This run uses the ASAP7 PDK with modified .lib files. The gates' delay, capacitance and power values were changed, so the results differ from those of the original ASAP7. The other PDK files (.lef, .gds, wire RC) are unchanged.

**src/rtl/decoder_hold_pkg.sv**
```systemverilog
// decoder_pkg: shared definitions for the decoder_hold slice.
//   ST_IDLE / ST_HOLD : FSM state encoding (1 bit)
//   CODE_W            : width of the binary code accepted on the input
//   ONEHOT_W          : width of the decoded one-hot output
package decoder_pkg;

  localparam logic ST_IDLE = 1'b0;
  localparam logic ST_HOLD = 1'b1;

  localparam int CODE_W   = 3;
  localparam int ONEHOT_W = 8;

endpackage

```
**src/rtl/decoder_hold_hold_counter.sv**
```systemverilog
// hold_counter: loadable 8-bit down-counter that saturates at zero.
//   clk      in  : clock, rising edge
//   rst      in  : synchronous active-high reset, clears the count
//   load     in  : load load_val this cycle (takes priority over counting)
//   load_val in  : value to load
//   zero     out : count is zero (combinational from the count register)
module hold_counter (
  input  logic       clk,
  input  logic       rst,
  input  logic       load,
  input  logic [7:0] load_val,
  output logic       zero
);

  logic [7:0] cnt_reg;
  logic [7:0] cnt_next;

  always_comb begin
    cnt_next = cnt_reg;
    if (load) begin
      cnt_next = load_val;
    end else if (cnt_reg != 8'd0) begin
      cnt_next = cnt_reg - 8'd1;
    end
  end

  always_ff @(posedge clk) begin
    if (rst) begin
      cnt_reg <= 8'd0;
    end else begin
      cnt_reg <= cnt_next;
    end
  end

  assign zero = (cnt_reg == 8'd0);

endmodule

```
**src/rtl/decoder_hold.sv**
```systemverilog
// decoder_hold: sequential 3-to-8 decoder with a fixed hold window per code
// and a one-entry buffer so consecutive codes follow with no idle gap.
//   HOLD_CYCLES : cycles each decoded line stays asserted (1..255)
//   clk, rst    : clock (rising edge), synchronous active-high reset
//   in_valid    : in_code is valid this cycle
//   in_ready    : a code can be accepted this cycle (buffer not full)
//   in_code     : binary code 0..7
//   y           : one-hot decoded line, zero when idle
//   y_valid     : y holds a decoded value
//   done        : pulse on the last cycle of each hold window
//   busy        : holding a code or the buffer is occupied
module decoder_hold
  import decoder_pkg::*;
#(
  parameter int HOLD_CYCLES = 4
) (
  input  logic                clk,
  input  logic                rst,
  input  logic                in_valid,
  output logic                in_ready,
  input  logic [CODE_W-1:0]   in_code,
  output logic [ONEHOT_W-1:0] y,
  output logic                y_valid,
  output logic                done,
  output logic                busy
);

  // Counter reload: the window covers the load cycle plus HOLD_CYCLES-1 more.
  localparam logic [7:0] RELOAD = 8'(HOLD_CYCLES - 1);

  logic                state_reg;
  logic                state_next;
  logic [ONEHOT_W-1:0] y_reg;
  logic [ONEHOT_W-1:0] y_next;
  logic [CODE_W-1:0]   buf_code_reg;
  logic [CODE_W-1:0]   buf_code_next;
  logic                buf_full_reg;
  logic                buf_full_next;
  logic                cnt_load;
  logic                cnt_zero;
  logic                xfer;

  hold_counter u_hold_counter (
    .clk      (clk),
    .rst      (rst),
    .load     (cnt_load),
    .load_val (RELOAD),
    .zero     (cnt_zero)
  );

  // in_ready depends only on registered state, so xfer has no comb loop.
  assign xfer = in_valid && in_ready;

  // State register, decoded output register and the one-entry buffer.
  always_ff @(posedge clk) begin
    if (rst) begin
      state_reg    <= ST_IDLE;
      y_reg        <= '0;
      buf_code_reg <= '0;
      buf_full_reg <= 1'b0;
    end else begin
      state_reg    <= state_next;
      y_reg        <= y_next;
      buf_code_reg <= buf_code_next;
      buf_full_reg <= buf_full_next;
    end
  end

  // Next-state logic.
  always_comb begin
    state_next    = state_reg;
    y_next        = y_reg;
    buf_code_next = buf_code_reg;
    buf_full_next = buf_full_reg;
    cnt_load      = 1'b0;
    case (state_reg)
      ST_IDLE: begin
        if (xfer) begin
          y_next     = ONEHOT_W'(1) << in_code;
          cnt_load   = 1'b1;
          state_next = ST_HOLD;
        end
      end
      ST_HOLD: begin
        if (!cnt_zero) begin
          // Mid-window arrivals park in the buffer until the window ends.
          if (xfer) begin
            buf_code_next = in_code;
            buf_full_next = 1'b1;
          end
        end else if (buf_full_reg) begin
          // Last cycle with a parked code: in_ready is low, so no xfer here.
          y_next        = ONEHOT_W'(1) << buf_code_reg;
          cnt_load      = 1'b1;
          buf_full_next = 1'b0;
        end else if (xfer) begin
          // Last cycle with empty buffer: new code goes straight to y.
          y_next   = ONEHOT_W'(1) << in_code;
          cnt_load = 1'b1;
        end else begin
          y_next     = '0;
          state_next = ST_IDLE;
        end
      end
      default: begin
        state_next    = ST_IDLE;
        y_next        = '0;
        buf_full_next = 1'b0;
      end
    endcase
  end

  // Outputs, all from registered state.
  always_comb begin
    in_ready = !buf_full_reg;
    done     = (state_reg == ST_HOLD) && cnt_zero;
    busy     = (state_reg == ST_HOLD) || buf_full_reg;
    y        = y_reg;
    y_valid  = (state_reg == ST_HOLD);
  end

endmodule

```
**config.mk**
```make
export PLATFORM = asap7
export DESIGN_NAME = decoder_hold
export DESIGN_NICKNAME = d
export VERILOG_FILES = /design/src/rtl/decoder_hold_pkg.sv /design/src/rtl/decoder_hold_hold_counter.sv /design/src/rtl/decoder_hold.sv
export SDC_FILE = /design/constraint.sdc
export NUM_CORES = 1
export LEC_CHECK = 0
export ABC_CLOCK_PERIOD_IN_PS = 680
export BUFFER_PORTS_ARGS = -buffer_cell BUFx4_ASAP7_75t_R
export CORE_ASPECT_RATIO = 1.75
export CORE_MARGIN = 2
export CORE_UTILIZATION = 25
export CORNER = WC
export CTS_CLUSTER_SIZE = 14
export DETAILED_ROUTE_END_ITERATION = 12
export PLACE_DENSITY_LB_ADDON = 0.1
export SLEW_MARGIN = 20
export SYNTH_ARGS = -nofsm -noshare
export SYNTH_HDL_FRONTEND = slang
export SYNTH_SLANG_ARGS = --single-unit
export WC_NLDM_LIB_FILES = /design/modified/asap7sc7p5t_AO_RVT_SS_nldm_211120.lib /design/modified/asap7sc7p5t_INVBUF_RVT_SS_nldm_220122.lib /design/modified/asap7sc7p5t_OA_RVT_SS_nldm_211120.lib /design/modified/asap7sc7p5t_SIMPLE_RVT_SS_nldm_211120.lib /design/modified/asap7sc7p5t_SEQ_RVT_SS_nldm_220123.lib
```
**constraint.sdc**
```tcl
# times in ps, capacitances in fF
create_clock -name clk -period 680 [get_ports clk]
set_clock_uncertainty 5 [all_clocks]
set_input_delay 204 -clock clk [delete_from_list [all_inputs] [get_ports clk]]
set_output_delay 204 -clock clk [all_outputs]
set_load 0.5 [all_outputs]
```
**asap7_excerpts/config.mk**
```make
# Excerpt of asap7/config.mk
# The design's config.mk overrides what is set with ?=.
export DONT_USE_CELLS          = *x1p*_ASAP7* *xp*_ASAP7*
export DONT_USE_CELLS          += SDF* ICG*
export MIN_ROUTING_LAYER       ?= M2
export MIN_CLK_ROUTING_LAYER   ?= M4
export MAX_ROUTING_LAYER       ?= M7
```
**asap7_excerpts/tech.lef**
```lef
# Excerpt of asap7/lef/asap7_tech_1x_201209.lef
LAYER M1
  TYPE ROUTING ;
  DIRECTION VERTICAL ;
  PITCH 0.036 ;
  WIDTH 0.018 ;
END M1
LAYER M2
  TYPE ROUTING ;
  DIRECTION HORIZONTAL ;
  WIDTH 0.018 ;
  PITCH 0.045 0.036 ;
END M2
LAYER M3
  TYPE ROUTING ;
  DIRECTION VERTICAL ;
  PITCH 0.036 ;
  WIDTH 0.018 ;
END M3
LAYER M4
  TYPE ROUTING ;
  DIRECTION HORIZONTAL ;
  PITCH 0.048 ;
  WIDTH 0.024 ;
END M4
LAYER M5
  TYPE ROUTING ;
  DIRECTION VERTICAL ;
  PITCH 0.048 ;
  WIDTH 0.024 ;
END M5
LAYER M6
  TYPE ROUTING ;
  DIRECTION HORIZONTAL ;
  PITCH 0.064 ;
  WIDTH 0.032 ;
END M6
LAYER M7
  TYPE ROUTING ;
  DIRECTION VERTICAL ;
  PITCH 0.064 ;
  WIDTH 0.032 ;
  TYPE ROUTING ;
  DIRECTION VERTICAL ;
END M7
# Excerpt of asap7/lef/asap7sc7p5t_28_R_1x_220121a.lef
SITE asap7sc7p5t
  CLASS CORE ;
  SIZE 0.054 BY 0.270 ;
END asap7sc7p5t
```
**asap7_excerpts/setRC.tcl**
```tcl
# Excerpt of asap7/setRC.tcl
# Resistance in kohm and capacitance in fF, per um of wire. Final timing uses extracted values instead.
set_layer_rc -layer M2 -resistance 4.62311E-02 -capacitance 1.84542E-01
set_layer_rc -layer M3 -resistance 3.63251E-02 -capacitance 1.53955E-01
set_layer_rc -layer M4 -resistance 2.03083E-02 -capacitance 1.89434E-01
set_layer_rc -layer M5 -resistance 1.93005E-02 -capacitance 1.71593E-01
set_layer_rc -layer M6 -resistance 1.18619E-02 -capacitance 1.76146E-01
set_layer_rc -layer M7 -resistance 1.25311E-02 -capacitance 1.47030E-01
set_wire_rc -signal -resistance 3.23151E-02 -capacitance 1.73323E-01
set_wire_rc -clock -resistance 5.13971E-02 -capacitance 1.44549E-01
```
**asap7_excerpts/modified/cells.lib**
```liberty
/* modified .lib: these are not the original PDK's values */
/* Excerpt of the modified library that the flow read. Cells: for some kinds of gate, the type with
   the most total area after synthesis of run 1. It also covers part of the worst setup path after
   synthesis of run 1. Some of that path's arcs have their delay table, with only the index points
   near the path's slews and loads. Further tables are examples, with their first few index points
   only. All files have the units and conditions of the first. Other cells, attributes and tables
   are omitted. */
/* /design/modified/asap7sc7p5t_AO_RVT_SS_nldm_211120.lib (modified) */
library (asap7sc7p5t_AO_RVT_SS_nldm_211120) {
  delay_model : table_lookup;
  capacitive_load_unit (1,ff);
  leakage_power_unit : "1pW";
  time_unit : "1ps";
  voltage_unit : "1V";
  input_threshold_pct_fall : 50;
  input_threshold_pct_rise : 50;
  nom_voltage : 0.63;
  output_threshold_pct_fall : 50;
  output_threshold_pct_rise : 50;
  slew_lower_threshold_pct_fall : 10;
  slew_lower_threshold_pct_rise : 10;
  slew_upper_threshold_pct_fall : 90;
  slew_upper_threshold_pct_rise : 90;
  lu_table_template (delay_template_7x7_x1) {
    variable_1 : input_net_transition;
    variable_2 : total_output_net_capacitance;
  }
  power_lut_template (power_template_7x7_x1) {
    variable_1 : input_transition_time;
    variable_2 : total_output_net_capacitance;
  }
  cell (AOI211x1_ASAP7_75t_R) {
    area : 0.17496;
    leakage_power () {
      value : 1311.57;
    }
    pin (Y) {
      direction : output;
      function : "(!A1 * !B * !C) + (!A2 * !B * !C)";
      timing () {
        related_pin : "A1";
        timing_sense : negative_unate;
        timing_type : combinational;
        cell_rise (delay_template_7x7_x1) {
          index_1 ("5, 10, 20");
          index_2 ("0.72, 1.44, 2.88");
          values ( \
            "25.1392, 33.9165, 51.3974", \
            "26.9208, 35.7052, 53.1983", \
            "29.7524, 38.5917, 56.0955" \
          );
        }
      }
      internal_power () {
        related_pin : "C";
        when : "(!A1 * !A2 * !B)";
        rise_power (power_template_7x7_x1) {
          index_1 ("5, 10, 20");
          index_2 ("0.72, 1.44, 2.88");
          values ( \
            "0.252448, 0.255151, 0.257129", \
            "0.247191, 0.250208, 0.253787", \
            "0.24159, 0.243946, 0.248493" \
          );
        }
      }
    }
    pin (A1) {
      direction : input;
      capacitance : 0.684658;
    }
    pin (A2) {
      direction : input;
      capacitance : 0.758576;
    }
    pin (B) {
      direction : input;
      capacitance : 0.738104;
    }
    pin (C) {
      direction : input;
      capacitance : 0.813968;
    }
  }
}
/* /design/modified/asap7sc7p5t_INVBUF_RVT_SS_nldm_220122.lib (modified) */
library (asap7sc7p5t_INVBUF_RVT_SS_nldm_211120) {
  lu_table_template (delay_template_7x7_x1) {
    variable_1 : input_net_transition;
    variable_2 : total_output_net_capacitance;
  }
  cell (BUFx12f_ASAP7_75t_R) {
    area : 0.26244;
    leakage_power () {
      value : 14144.2;
    }
    pin (Y) {
      direction : output;
      function : "A";
      timing () {
        related_pin : "A";
        timing_sense : positive_unate;
        timing_type : combinational;
        cell_rise (delay_template_7x7_x1) {
          index_1 ("20, 40, 80");
          index_2 ("5.76, 11.52");
          values ( \
            "44.1855, 50.7204", \
            "55.0265, 61.6218", \
            "70.3287, 77.1204" \
          );
        }
      }
    }
    pin (A) {
      direction : input;
      capacitance : 1.9147;
    }
  }
  cell (BUFx6f_ASAP7_75t_R) {
    area : 0.1458;
    pin (Y) {
      direction : output;
      function : "A";
      timing () {
        related_pin : "A";
        timing_sense : positive_unate;
        timing_type : combinational;
        cell_rise (delay_template_7x7_x1) {
          index_1 ("10, 20, 40");
          index_2 ("5.76, 11.52");
          values ( \
            "43.9005, 55.03", \
            "49.8437, 60.9719", \
            "60.8074, 72.0959" \
          );
        }
      }
    }
    pin (A) {
      direction : input;
      capacitance : 0.984931;
    }
  }
  cell (INVx1_ASAP7_75t_R) {
    area : 0.04374;
    leakage_power () {
      value : 968.806;
    }
    pin (Y) {
      direction : output;
      function : "!A";
      timing () {
        related_pin : "A";
        timing_sense : negative_unate;
        timing_type : combinational;
        cell_rise (delay_template_7x7_x1) {
          index_1 ("5, 10");
          index_2 ("0.72, 1.44");
          values ( \
            "20.1701, 29.6853", \
            "23.7622, 33.343" \
          );
        }
      }
    }
    pin (A) {
      direction : input;
      capacitance : 0.399349;
    }
  }
}
/* /design/modified/asap7sc7p5t_OA_RVT_SS_nldm_211120.lib (modified) */
library (asap7sc7p5t_OA_RVT_SS_nldm_211120) {
  lu_table_template (delay_template_7x7_x1) {
    variable_1 : input_net_transition;
    variable_2 : total_output_net_capacitance;
  }
  cell (OA211x2_ASAP7_75t_R) {
    area : 0.11664;
    leakage_power () {
      value : 2065.14;
    }
    pin (Y) {
      direction : output;
      function : "(A1 * B * C) + (A2 * B * C)";
      timing () {
        related_pin : "A1";
        timing_sense : positive_unate;
        timing_type : combinational;
        cell_rise (delay_template_7x7_x1) {
          index_1 ("5, 10, 20");
          index_2 ("1.44, 2.88, 5.76");
          values ( \
            "60.9126, 71.417, 89.0006", \
            "63.1465, 73.6251, 91.23", \
            "67.9141, 78.4234, 95.9975" \
          );
        }
      }
    }
    pin (A1) {
      direction : input;
      capacitance : 0.429892;
    }
    pin (A2) {
      direction : input;
      capacitance : 0.457333;
    }
    pin (B) {
      direction : input;
      capacitance : 0.346695;
    }
    pin (C) {
      direction : input;
      capacitance : 0.356398;
    }
  }
}
/* /design/modified/asap7sc7p5t_SIMPLE_RVT_SS_nldm_211120.lib (modified) */
library (asap7sc7p5t_SIMPLE_RVT_SS_nldm_211120) {
  lu_table_template (delay_template_7x7_x1) {
    variable_1 : input_net_transition;
    variable_2 : total_output_net_capacitance;
  }
  power_lut_template (power_template_7x7_x1) {
    variable_1 : input_transition_time;
    variable_2 : total_output_net_capacitance;
  }
  cell (AND3x1_ASAP7_75t_R) {
    area : 0.08748;
    leakage_power () {
      value : 1869.67;
    }
    pin (Y) {
      direction : output;
      function : "(A * B * C)";
      internal_power () {
        related_pin : "C";
        rise_power (power_template_7x7_x1) {
          index_1 ("5, 10");
          index_2 ("0.72, 1.44, 2.88");
          values ( \
            "0.140542, 0.145764, 0.151134", \
            "0.137188, 0.142294, 0.147659" \
          );
        }
      }
    }
    pin (A) {
      direction : input;
      capacitance : 0.554155;
    }
    pin (B) {
      direction : input;
      capacitance : 0.516244;
    }
    pin (C) {
      direction : input;
      capacitance : 0.515446;
    }
  }
  cell (AND4x1_ASAP7_75t_R) {
    area : 0.10206;
    pin (Y) {
      direction : output;
      function : "(A * B * C * D)";
      timing () {
        related_pin : "C";
        timing_sense : positive_unate;
        timing_type : combinational;
        cell_rise (delay_template_7x7_x1) {
          index_1 ("20, 40, 80");
          index_2 ("0.72, 1.44");
          values ( \
            "59.7267, 68.2054", \
            "64.8131, 73.2421", \
            "73.5552, 82.2185" \
          );
        }
      }
    }
    pin (A) {
      direction : input;
      capacitance : 0.558592;
    }
    pin (B) {
      direction : input;
      capacitance : 0.51605;
    }
    pin (C) {
      direction : input;
      capacitance : 0.512382;
    }
    pin (D) {
      direction : input;
      capacitance : 0.531746;
    }
  }
  cell (NAND2x1_ASAP7_75t_R) {
    area : 0.08748;
    leakage_power () {
      value : 1070.89;
    }
    pin (Y) {
      direction : output;
      function : "(!A) + (!B)";
      timing () {
        related_pin : "A";
        timing_sense : negative_unate;
        timing_type : combinational;
        cell_rise (delay_template_7x7_x1) {
          index_1 ("5, 10, 20");
          index_2 ("0.72, 1.44");
          values ( \
            "19.0212, 25.0526", \
            "21.1105, 27.1937", \
            "25.606, 31.6522" \
          );
        }
      }
    }
    pin (A) {
      direction : input;
      capacitance : 0.804662;
    }
    pin (B) {
      direction : input;
      capacitance : 0.804266;
    }
  }
  cell (NOR2x2_ASAP7_75t_R) {
    area : 0.1458;
    leakage_power () {
      value : 2894.41;
    }
    pin (Y) {
      direction : output;
      function : "(!A * !B)";
      timing () {
        related_pin : "A";
        timing_sense : negative_unate;
        timing_type : combinational;
        cell_rise (delay_template_7x7_x1) {
          index_1 ("5, 10");
          index_2 ("1.44, 2.88");
          values ( \
            "24.0338, 32.1646", \
            "26.8277, 35.0151" \
          );
        }
      }
    }
    pin (A) {
      direction : input;
      capacitance : 1.43;
    }
    pin (B) {
      direction : input;
      capacitance : 1.5225;
    }
  }
  cell (OR4x1_ASAP7_75t_R) {
    area : 0.10206;
    leakage_power () {
      value : 1156.9;
    }
    pin (Y) {
      direction : output;
      function : "(A) + (B) + (C) + (D)";
      timing () {
        related_pin : "A";
        timing_sense : positive_unate;
        timing_type : combinational;
        cell_rise (delay_template_7x7_x1) {
          index_1 ("5, 10");
          index_2 ("0.72, 1.44");
          values ( \
            "31.5131, 39.4903", \
            "34.5765, 42.5552" \
          );
        }
      }
    }
    pin (A) {
      direction : input;
      capacitance : 0.47089;
    }
    pin (B) {
      direction : input;
      capacitance : 0.433398;
    }
    pin (C) {
      direction : input;
      capacitance : 0.429975;
    }
    pin (D) {
      direction : input;
      capacitance : 0.446204;
    }
  }
  cell (XNOR2x2_ASAP7_75t_R) {
    area : 0.16038;
    leakage_power () {
      value : 3378.36;
    }
    pin (Y) {
      direction : output;
      function : "(A * B) + (!A * !B)";
      timing () {
        related_pin : "A";
        timing_sense : positive_unate;
        timing_type : combinational;
        when : "B";
        cell_rise (delay_template_7x7_x1) {
          index_1 ("5, 10");
          index_2 ("1.44, 2.88, 5.76");
          values ( \
            "39.3156, 46.5713, 59.1079", \
            "40.9472, 48.2055, 60.7433" \
          );
        }
      }
    }
    pin (A) {
      direction : input;
      capacitance : 0.820994;
    }
    pin (B) {
      direction : input;
      capacitance : 0.7815;
    }
  }
}
/* /design/modified/asap7sc7p5t_SEQ_RVT_SS_nldm_220123.lib (modified) */
library (asap7sc7p5t_SEQ_RVT_SS_nldm_220123) {
  lu_table_template (delay_template_7x7) {
    variable_1 : input_net_transition;
    variable_2 : total_output_net_capacitance;
  }
  power_lut_template (passive_power_template_7x1) {
    variable_1 : input_transition_time;
  }
  cell (DFFHQNx1_ASAP7_75t_R) {
    area : 0.2916;
    leakage_power () {
      value : 2833.42;
    }
    pin (QN) {
      direction : output;
      function : "IQN";
      timing () {
        related_pin : "CLK";
        timing_sense : non_unate;
        timing_type : rising_edge;
        cell_rise (delay_template_7x7) {
          index_1 ("5, 10");
          index_2 ("0.72, 1.44, 2.88");
          values ( \
            "79.2275, 88.0149, 102.404", \
            "81.3056, 90.087, 104.483" \
          );
        }
      }
    }
    pin (CLK) {
      direction : input;
      capacitance : 0.317113;
      internal_power () {
        when : "(!D * !QN)";
        fall_power (passive_power_template_7x1) {
          index_1 ("5, 10, 20");
          values ( \
            "0.537049, 0.534547, 0.529671" \
          );
        }
      }
    }
    pin (D) {
      direction : input;
      capacitance : 0.372555;
    }
    ff (IQN,IQNN) {
      clocked_on : "CLK";
      next_state : "!D";
    }
  }
}
```
# results with the modified .lib
## Yosys cells after proc, flatten, opt, wreduce, memory -nomap -nowiden

Index checks and enable logic that the tools add are counted.

| cells by class | value |
|---|---|
| multiplexer cells | 15 |
| shifts and indexed selects | 2 |
| bitwise gates (word level) | 2 |
| reduce and logical (&&, ||, !) cells | 12 |
| $add $sub $neg | 1 |
| eq/ne operators | 2 |

Operator list:

| kind | count |
|---|---|
| $mux W8 | 4 |
| $pmux W8 S2 | 1 |
| $shl A1 B3 Y8 const A | 2 |
| $logic_not A8 Y1 | 1 |
| $reduce_bool A8 Y1 | 1 |
| $sub A8 B1 Y8 const B | 1 |
| $mux W1 | 6 |
| $mux W2 | 2 |
| $pmux W1 S2 | 2 |
| $reduce_and A2 Y1 | 2 |
| $reduce_bool A2 Y1 | 2 |
| $reduce_and A3 Y1 | 1 |
| $logic_and A1 B1 Y1 | 2 |
| $ne A2 B1 Y1 const B | 1 |
| $ne A2 B2 Y1 const B | 1 |
| $not A1 Y1 | 2 |
| $reduce_or A2 Y1 | 1 |
| $logic_not A1 Y1 | 1 |
| $logic_or A1 B1 Y1 | 1 |

| storage, ports and cells | value |
|---|---|
| word-level logic and storage cells | 40 |
| output and inout port bits | 12 |
| register bits after elaboration | 21 |
| input bits | 6 |

## Logic depth before layout (Yosys ltp)

Gate-level depths: netlist of run 1.

| depth | value |
|---|---|
| depth after elaboration | 7 |
| gate-level depth with buffers | 6 |
| mapped depth without buffers | 4 |

## Hierarchy

A second synthesis of run 1 with hierarchy kept.

| unflattened totals | value |
|---|---|
| cells, all modules | 146 |
| area total of the unflattened synthesis | 18.283 um^2 |

Modules (own cells, without submodules):

| module | seq. area each (um^2) | instances | cells an instance | area an instance (um^2) |
|---|---|---|---|---|
| decoder_hold | 3.791 | 1 | 92 | 11.066 |
| hold_counter | 2.333 | 1 | 54 | 7.217 |

## Least setup slack after synthesis of run 1

Ideal clock, no wire load.

| timing | value |
|---|---|
| path type | register -> output |
| start | register u_hold_counter.cnt_reg[0] |
| end | output done |
| path buffers | 2 |
| arrival | 346.1 ps |
| path slack | 124.9 ps |
| data required time | 471.0 ps |
| stages on the path, launching flop included | 5 |
| path through | DFFHQNx1 -> AND4x1 -> BUFx6f -> AND3x2 -> BUFx12f |

| between the ends | value |
|---|---|
| longest elaborated chain between the ends | 2 |

RTL lines:

| item | RTL line | RTL |
|---|---|---|
| start, declared | decoder_hold_hold_counter.sv:15 | `logic [7:0] cnt_reg;` |
| start signal, assigned | decoder_hold_hold_counter.sv:31 | `cnt_reg <= cnt_next;` |
| $logic_not A8 Y1 | decoder_hold_hold_counter.sv:35 | `assign zero = (cnt_reg == 8'd0);` |
| $logic_and A1 B1 Y1 | decoder_hold.sv:116 | `done = (state_reg == ST_HOLD) && cnt_zero;` |
| end, declared | decoder_hold.sv:24 | `output logic done,` |

Every way passes these cells.

## Final worst setup path of run 1

| timing | value |
|---|---|
| start | register u_hold_counter.cnt_reg[1] |
| end | output done |

Same word-level chain as after synthesis.

## The excerpt's cells in the synthesized netlist of run 1

Cells by type:

| cell type | count | area of all instances (um^2) |
|---|---|---|
| DFFHQNx1 | 21 | 6.124 |
| AOI211x1 | 9 | 1.575 |
| AND3x1 | 12 | 1.050 |
| INVx1 | 20 | 0.875 |
| NAND2x1 | 9 | 0.787 |
| OR4x1 | 7 | 0.714 |
| OA211x2 | 4 | 0.467 |
| XNOR2x2 | 2 | 0.321 |
| BUFx12f | 1 | 0.262 |
| BUFx6f | 1 | 0.146 |
| NOR2x2 | 1 | 0.146 |
| AND4x1 | 1 | 0.102 |
| other types (17) | 42 | 4.491 |
| all cells | 130 | 17.059 |

## Cell delays on the worst setup path before layout of run 1

Ideal clock, no wire load.

| launch | value |
|---|---|
| path type | register -> output |
| clock arrival at the launching flip-flop | 0.0 ps |

Arcs:

| cell type | pins | transitions | input transition (ps) | fanout | load (fF) | cell delay (ps) | arrival at the output (ps) |
|---|---|---|---|---|---|---|---|
| DFFHQNx1 | CLK -> QN | rise -> rise | 0.0 | 5 | 2.75 | 99.0 | 99.0 |
| AND4x1 | C -> Y | rise -> rise | 65.6 | 1 | 0.98 | 73.6 | 172.6 |
| BUFx6f | A -> Y | rise -> rise | 35.8 | 10 | 6.29 | 59.5 | 232.1 |
| AND3x2 | B -> Y | rise -> rise | 36.1 | 1 | 1.91 | 65.6 | 297.7 |
| BUFx12f | A -> Y | rise -> rise | 35.0 | 3 | 2.32 | 48.4 | 346.1 |

| end of the path | value |
|---|---|
| arrival | 346.1 ps |
| data required time | 471.0 ps |
| path slack | 124.9 ps |

# results with the modified .lib
==> results of run 1 <==
[cells by family after synthesis]
group	count (synthesis)	synth area share, %
xor+xnor	2	1.88
compound gates	29	23.4
simple gates	48	27.4
buf+inv	30	11.5
flops	21	35.9
[cells in the mapped netlist (3+ instances only)]
cell type   n
NAND2x1     9
AND3x1     12
OR3x1       3
BUFx2       3
DFFHQNx1   21
OA211x2     4
AO21x1      3
OR5x1       6
AOI21x1     5
BUFx3       3
INVx1      20
OA21x2      4
AOI211x1    9
AND2x2      3
OR4x1       7
[timing repair]
item / CTS / global route
pin swaps: 1 / 2
endpoints found under the setup margin: 1 / 2
gates resized for setup: 0 / 2
setup buffers: 7 / 1
[cell type report]
cell class	instances	area, µm²
fill	343	43.5
sequential	21	6.14
clock buffer	4	0.365
tap	78	2.27
inverter	21	0.948
multi-input combinational	79	8.98
timing repair buffer	27	2.62
[power by group]
| group | internal, mW | leakage [nW] | total (mW) | switching [mW] |
|---|---|---|---|---|
| Sequential | 0.0539 | 51.9 | 0.0610 | 0.00710 |
| Combinational | 0.0581 | 195 | 0.0922 | 0.0339 |
| Clock | 0.00727 | 7.07 | 0.0147 | 0.00741 |
[routing by layer]
metal  track usage [%]  share of wire (%)  routed length, µm
M7                   0                  0                  0
M6                   0                  0                  0
M5                1.50                4.4                 16
M4                1.15                5.8                 21
M3                6.91                 57                207
M2                5.09                 32                115
[worst max-delay path, stage by stage, from the launching register on]
cell      delay [ps]
DFFHQNx1         126
AND4x1            77
AND3x2            72
BUFx4f            54
[how the worst max path moves through the flow]
stage                                    from    to  cells past startpoint
finish              u_hold_counter.cnt_reg[1]  done                      3
global route        u_hold_counter.cnt_reg[1]  done                      3
CTS                 u_hold_counter.cnt_reg[1]  done                      3
detailed placement  u_hold_counter.cnt_reg[4]  done                      3
global placement    u_hold_counter.cnt_reg[4]  done                      3
floorplan           u_hold_counter.cnt_reg[0]  done                      4
==> summary.md, run 1 <==
| Metric | Value |
|---|---|
| Crit path kind | `reg -> out` |
| Max VDD drop | `roughly 1200 µV` |
| Vias/cell | `5.16` |
| Worst hold margin | `a little over 90 ps` |
| Fmax achieved | `about 1500 MHz` |
| Outcome | `finished clean` |
| Syn_area_per_cell | `0.131 µm²` |
| CP Capture Type | `primary output` |
| Worst reg2reg setup slack | `roughly 170 ps` |
| Maximum number of pins on one net before global-route repair | `17` |
| Area grow syn2layout | `25.0%` |
| Post-synth ARST share | `0%` |
| Drt wl/cell | `between 1.5 and 2 µm` |
| H-tree levels | `1` |
| DIE HEIGHT | `14.9 µm` |
| First-pass GRT wire length | `585 µm` |
| DR iter-0 viols | `18` |
| Arrival time at the worst endpoint | `446 ps` |
| Clock sinks | `21` |
| Unrepaired setup endpoints after global routing | `no` |
| Worst R2R End | `y[7]` |
| Syn Std Cell Area | `about 17 µm²` |
| Diodes inserted | `0` |
| Worst slack at placement | `103 ps` |
| Placed cells | `~220` |
| Pwr/cell area | `approximately 7900 nW/µm²` |
| Tcrit/Tclk final | `between 90% and 100%` |
| # rows | `39` |
| Total power draw | `0.168 mW` |
| Final hold violations | `0` |
| Grt ovf | `0` |
| Tightest Pin Transition | `approximately 140 ps` |
| Die area | `between 150 and 200 µm²` |
| Tmin final | `between 600 and 700 ps` |
| Worst Path Required | `approximately 470 ps` |
| Detailed Place HPWL | `~290 µm` |
| Setup-failing EPs final | `0` |
| Clock-pin slew on the worst setup and hold paths | `~83 ps` |
| Synth Register Bits | `21` |
| Clock latency on the worst-skew pair | `around 120 ps` |
| Commonest non-fill, non-tap cells in the layout | `20 x INVx1, 20 x DFFHQNx1, 16 x BUFx4` |
| Core footprint | `approximately 65 µm²` |
| Syn Inst Count | `130` |
| Worst setup SP type | `flop` |
| Sequential fraction of the synthesis area | `between 30% and 40%` |
| Worst R2R Path Depth | `5` |
| Static Leak | `254 nW` |
| Critical R2R Launch | `y_valid` |
| CTS Buffer Depth | `2` |
| Largest fanout on the critical path | `4` |
| Tot GR Track Use | `between 3 and 4%` |
| Post-route non-filler standard cell count | `230` |
| Final WS setup | `around 25 ps` |
| PortBufs | `17` |
| CTS Hold Bufs | `0` |
| Final core utilization | `32.9%` |
| Detailed Routing Iterations Pass 1 | `3` |
| Final Wtd Congestion | `roughly 0.5` |
| Top FF cell, synth | `DFFHQNx1` |
| Area contributors post-synth | `DFFHQNx1 36%, AOI211x1 9.2%, AND3x1 6.2%` |
| Remaining antenna violation count | `0` |
| I/O pin cnt | `18` |
| Drt drc | `0` |
| Cells on Worst Hold Path | `1` |
| # nets final | `159` |
| Max cap viols | `0` |
| Final Cell Area | `approximately 21 µm²` |
| Die width | `roughly 10 µm` |
| Yosys top cell area share | `35.9%` |
| Hold Path Sink | `y[0]` |
| Cell taking the most area after synthesis | `DFFHQNx1` |
| Post-synth net total | `between 100 and 150` |
| Relative slew slack | `55.6%` |
| Fraction of layout cells with a size suffix above 1 | `between 30% and 40%` |
| Clk root buf | `BUFx2` |
| Post-Route WL | `about 360 µm` |
| Unique masters post-synth | `29` |
| Max Slew Vio Count | `0` |
| Setup TNS | `0 ps` |
| YS warnings | `1` |
| CTS buffer count | `3` |
| HP Start | `y[0]` |
| Via count | `around 1200` |
| Min-delay worst type | `reg -> reg` |
| CTS tree | `done` |
| Starting Density | `26.3%` |
| Vias in the first global route | `roughly 1200` |
| Cell Area, Placed | `about 20 µm²` |
Note: power is estimated with default switching activity, not from simulation.
==> run 2: changes to the inputs <==
--- a/config.mk
+++ b/config.mk
@@ -14,6 +14,7 @@
 export CTS_CLUSTER_SIZE = 14
 export DETAILED_ROUTE_END_ITERATION = 12
 export PLACE_DENSITY_LB_ADDON = 0.1
+export RECOVER_POWER = 50
 export SLEW_MARGIN = 20
 export SYNTH_ARGS = -nofsm -noshare
 export SYNTH_HDL_FRONTEND = slang
# results with the modified .lib
==> summary.md, run 2 (same netlist as run 1, synthesis figures left out) <==
| Metric | Value |
|---|---|
| Outcome | `finished clean` |
| Pwr/cell area | `approximately 7900 nW/µm²` |
| Worst reg2reg setup slack | `about 140 ps` |
| Relative slew slack | `a little under three fifths` |
| Tightest Pin Transition | `about 140 ps` |
| Vias/cell | `approximately 5.2` |
| CTS Hold Bufs | `0` |
| Final Wtd Congestion | `a little under 0.5` |
| CTS Buffer Depth | `2` |
| Unrepaired setup endpoints after global routing | `no` |
| Worst R2R End | `y[7]` |
| HP Start | `y[0]` |
| Critical R2R Launch | `y_valid` |
| Final core utilization | `between 30 and 40%` |
| Tmin final | `654 ps` |
| Drt drc | `0` |
| Tot GR Track Use | `~3.0%` |
| Cells on Worst Hold Path | `1` |
| Worst R2R Path Depth | `5` |
| Min-delay worst type | `reg -> reg` |
| Die area | `~150 µm²` |
| Crit path kind | `reg -> out` |
| CTS tree | `done` |
| Clk root buf | `BUFx2` |
| Grt ovf | `0` |
| Drt wl/cell | `1.58 µm` |
| CTS buffer count | `3` |
| Vias in the first global route | `1187` |
| Detailed Routing Iterations Pass 1 | `2` |
| Worst Path Required | `471 ps` |
| M4 routed WL | `20 µm` |
| Final hold violations | `0` |
| First-pass GRT wire length | `585 µm` |
| Hold Path Sink | `y[0]` |
| Tcrit/Tclk final | `a little over nine tenths` |
| Setup-failing EPs final | `0` |
| Starting Density | `between 20% and 30%` |
| Static Leak | `~250 nW` |
| # rows | `39` |
| CP Capture Type | `primary output` |
| # nets final | `roughly 160` |
| Max cap viols | `0` |
| Fmax achieved | `roughly 1500 MHz` |
| Area grow syn2layout | `24.8%` |
| H-tree levels | `1` |
| Clock-pin slew on the worst setup and hold paths | `roughly 83 ps` |
| Core footprint | `64.8 µm²` |
| Max VDD drop | `about 1200 µV` |
| Clock latency on the worst-skew pair | `roughly 120 ps` |
| Post-Route WL | `around 360 µm` |
| Clock sinks | `21` |
| Diodes inserted | `0` |
| PortBufs | `17` |
| DR iter-0 viols | `18` |
| Detailed Place HPWL | `~290 µm` |
| Fraction of layout cells with a size suffix above 1 | `35.5%` |
| Worst setup SP type | `flop` |
| Arrival time at the worst endpoint | `around 450 ps` |
| Setup TNS | `0 ps` |
| Total power draw | `0.167 mW` |
| Wire length on M2 | `between 100 and 150 µm` |
| Largest fanout on the critical path | `4` |
| DIE HEIGHT | `14.9 µm` |
| Max Slew Vio Count | `0` |
| Remaining antenna violation count | `0` |
| Maximum number of pins on one net before global-route repair | `17` |
| Die width | `10.2 µm` |
| Commonest non-fill, non-tap cells in the layout | `20 x INVx1, 20 x DFFHQNx1, 16 x BUFx4` |
| Via count | `around 1200` |
| I/O pin cnt | `18` |
| M3 wire length | `approximately 210 µm` |
run 2: cell types whose count changed in the layout (fill, tap and decap cells not counted):
| cell | before | now |
|---|---|---|
| BUFx3 | 10 | 7 |
| BUFx2 | 3 | 6 |
run 2: worst max-delay path: stages (launching register included):
cell,delay (ps)
DFFHQNx1,126
AND4x1,76
AND3x2,72
BUFx4f,54
run 2: area by class of cell:
| cell class | count | area [µm²] |
|---|---|---|
| fillers | 345 | 43.5 |
| multi-input cells | 79 | 8.98 |
| flip-flops and latches | 21 | 6.14 |
| repair buffers | 27 | 2.58 |
| well taps | 78 | 2.27 |
| inverters | 21 | 0.948 |
| clock buffers | 4 | 0.365 |
run 2: worst max path at each step:
stage                                         start  endpoint  slack (ps)  cells after the start
final                     u_hold_counter.cnt_reg[1]      done          26                      3
after global routing      u_hold_counter.cnt_reg[1]      done           4                      3
after CTS                 u_hold_counter.cnt_reg[1]      done           2                      3
after detailed placement  u_hold_counter.cnt_reg[4]      done         103                      3
after global placement    u_hold_counter.cnt_reg[4]      done         108                      3
after floorplan           u_hold_counter.cnt_reg[0]      done         125                      4
run 2: power by group:
group	leakage [nW]	internal, mW	switching, mW
sequential	51.9	0.0539	0.00710
clock	7.07	0.00726	0.00739
combinational	193	0.0574	0.0340
run 2: what timing repair did:
item,CTS,global route
setup endpoints to repair,1,2
setup buffers,7,1
pin swaps,1,2
resized for setup,0,2
run 2: metal layers:
metal	share of wire (%)	track usage (%)	vias to the layer above
M1	-	-	504
M2	32	5.09	657
M3	57	6.91	32
M4	5.5	1.15	12
M5	4.4	1.50	0
M6	0	0	0
M7	0	0	-
run 2: per-stage QoR:
stage	hold WS [ps]	cells	setup WS [ps]	instance area, µm²
floorplan	90.7	130	125	17.1
global placement	94.5	218	108	20.2
detailed placement	94.1	218	103	20.2
CTS	94.3	229	2.30	21.2
global route	101	230	3.69	21.3
finish	92.9	230	25.8	21.3
==> run 3: changes to the inputs <==
--- a/config.mk
+++ b/config.mk
@@ -13,8 +13,9 @@
 export CORNER = WC
 export CTS_CLUSTER_SIZE = 14
 export DETAILED_ROUTE_END_ITERATION = 12
-export PLACE_DENSITY_LB_ADDON = 0.1
+export PLACE_DENSITY = 0.41
 export RECOVER_POWER = 50
+export REMOVE_ABC_BUFFERS = 1
 export SLEW_MARGIN = 20
 export SYNTH_ARGS = -nofsm -noshare
 export SYNTH_HDL_FRONTEND = slang
# results with the modified .lib
==> summary.md, run 3 (same netlist as run 1, synthesis figures left out) <==
| Metric | Value |
|---|---|
| Via count | `1189` |
| FF/Latch Area | `6.12 µm²` |
| Drt drc | `0` |
| Outcome | `finished clean` |
| Setup TNS | `0 ps` |
| Max VDD drop | `1270 µV` |
| Cell Area, Placed | `20.2 µm²` |
| H-tree levels | `1` |
| Worst setup SP type | `flop` |
| Clock sinks | `21` |
| PortBufs | `17` |
| Arrival time at the worst endpoint | `about 440 ps` |
| Min-delay worst type | `reg -> reg` |
| Clk root buf | `BUFx2` |
| Static Leak | `roughly 250 nW` |
| Core footprint | `around 65 µm²` |
| Tot GR Track Use | `a little under 3%` |
| Max cap viols | `0` |
| Relative slew slack | `approximately two fifths` |
| Max Slew Vio Count | `0` |
| M4 routed WL | `~23 µm` |
| FILL cells | `roughly 310` |
| Clock latency on the worst-skew pair | `around 120 ps` |
| Diodes inserted | `0` |
| CP peak stage delay | `about 120 ps` |
| Worst reg2reg setup slack | `about 170 ps` |
| Placed cells | `approximately 220` |
| Commonest non-fill, non-tap cell in the layout | `DFFHQNx1` |
| Area of the multi-input gates | `8.97 µm²` |
| Commonest non-fill, non-tap cells in the layout | `21 x DFFHQNx1, 20 x INVx1, 16 x BUFx4` |
| Slowest CP cell | `DFFHQNx1` |
| CTS Buffer Depth | `2` |
| Detailed Routing Iterations Pass 1 | `2` |
| DIE HEIGHT | `roughly 15 µm` |
| Setup-failing EPs final | `0` |
| Die width | `slightly above 10 µm` |
| Post-Route WL | `~360 µm` |
| Final core utilization | `32.7%` |
| Drt wl/cell | `between 1.5 and 2 µm` |
| CTS buffer count | `3` |
| # rows | `39` |
| Crit path kind | `reg -> out` |
| Tmin final | `about 650 ps` |
| Die area | `about 150 µm²` |
| Vias in the first global route | `around 1200` |
| Tcrit/Tclk final | `a little over nine tenths` |
| Maximum number of pins on one net before global-route repair | `17` |
| Largest fanout on the critical path | `3` |
| Wire length on M2 | `143 µm` |
| Final Cell Area | `around 21 µm²` |
| Final hold violations | `0` |
| Worst hold margin | `around 92 ps` |
| Vias/cell | `5.19` |
| Clock-pin slew on the worst setup and hold paths | `85 ps` |
| Fraction of layout cells with a size suffix above 1 | `approximately a third` |
| CTS Hold Bufs | `0` |
| Grt ovf | `0` |
| Fmax achieved | `1540 MHz` |
| # nets final | `approximately 160` |
| DR iter-0 viols | `11` |
| First-pass GRT wire length | `around 570 µm` |
| DR top layer | `M5` |
| CP Capture Type | `primary output` |
| Detailed Place HPWL | `273 µm` |
| I/O pin cnt | `18` |
| M3 wire length | `about 180 µm` |
| Final Wtd Congestion | `~0.5` |
| Area grow syn2layout | `24.1%` |
| Pwr/cell area | `7820 nW/µm²` |
| Unrepaired setup endpoints after global routing | `no` |
| CTS tree | `done` |
| Tightest Pin Transition | `~190 ps` |
| Remaining antenna violation count | `0` |
| Worst path cell trace | `AND4x2 -> AND3x2 -> BUFx4f` |
| Starting Density | `approximately a quarter` |
| Post-route non-filler standard cell count | `approximately 230` |
| Worst Path Required | `about 470 ps` |
run 3: cell types whose count changed in the layout (fill, tap and decap cells not counted), sizes merged:
cell  before  now
BUF       31   29
INV       21   22
run 3: final cells by class:
cell class	instances	share of cell area (%)
clock buffer	3	1.03
clock inverter	1	0.413
inverter	21	4.48
multi-input combinational	79	42.4
sequential	21	28.9
tap	78	10.7
timing repair buffer	26	12.1
run 3: stage by stage:
stage / power [mW] / setup slack [ps]
2_1_floorplan: 0.128 / 157
3_5_place_dp: 0.147 / 109
6_report: 0.166 / 28.7
4_1_cts: 0.168 / 8.44
5_1_grt: 0.173 / 5.44
3_3_place_gp: 0.147 / 111
run 3: path summary, 6_finish.rpt:
kind                                  start   end  cells past startpoint
setup / recovery  u_hold_counter.cnt_reg[7]  done                      3
hold / removal                         y[2]  y[2]                      1
setup reg to reg               buf_full_reg  y[2]                      4
hold reg to reg                        y[2]  y[2]                      1
run 3: where the power goes:
| group | switching [mW] | total (mW) | internal, mW |
|---|---|---|---|
| combinational | 0.0341 | 0.0921 | 0.0579 |
| sequential | 0.00651 | 0.0604 | 0.0538 |
| clock | 0.00780 | 0.0130 | 0.00520 |
| total | 0.0484 | 0.166 | 0.117 |
run 3: timing repair:
item | 4_1_cts | 5_1_grt
resized for setup | 0 | 2
setup buffers | 7 | 0
pin swaps | 1 | 2
endpoints found under the setup margin | 1 | 2
cloned | 0 | 0
run 3: worst max-delay path, delay by kind of cell, from the launching register on:
family | cells | cell delay (ps)
flip-flops | 1 | 118
AND/OR/NAND/NOR | 2 | 150
buffers and inverters | 1 | 55
run 3: metal layers:
| metal | GRT usage [%] | up-vias |
|---|---|---|
| M6 | 0 | 0 |
| M1 | - | 502 |
| M4 | 1.34 | 9 |
| M7 | 0 | - |
| M5 | 0.999 | 0 |
| M3 | 6.15 | 34 |
| M2 | 5.76 | 644 |
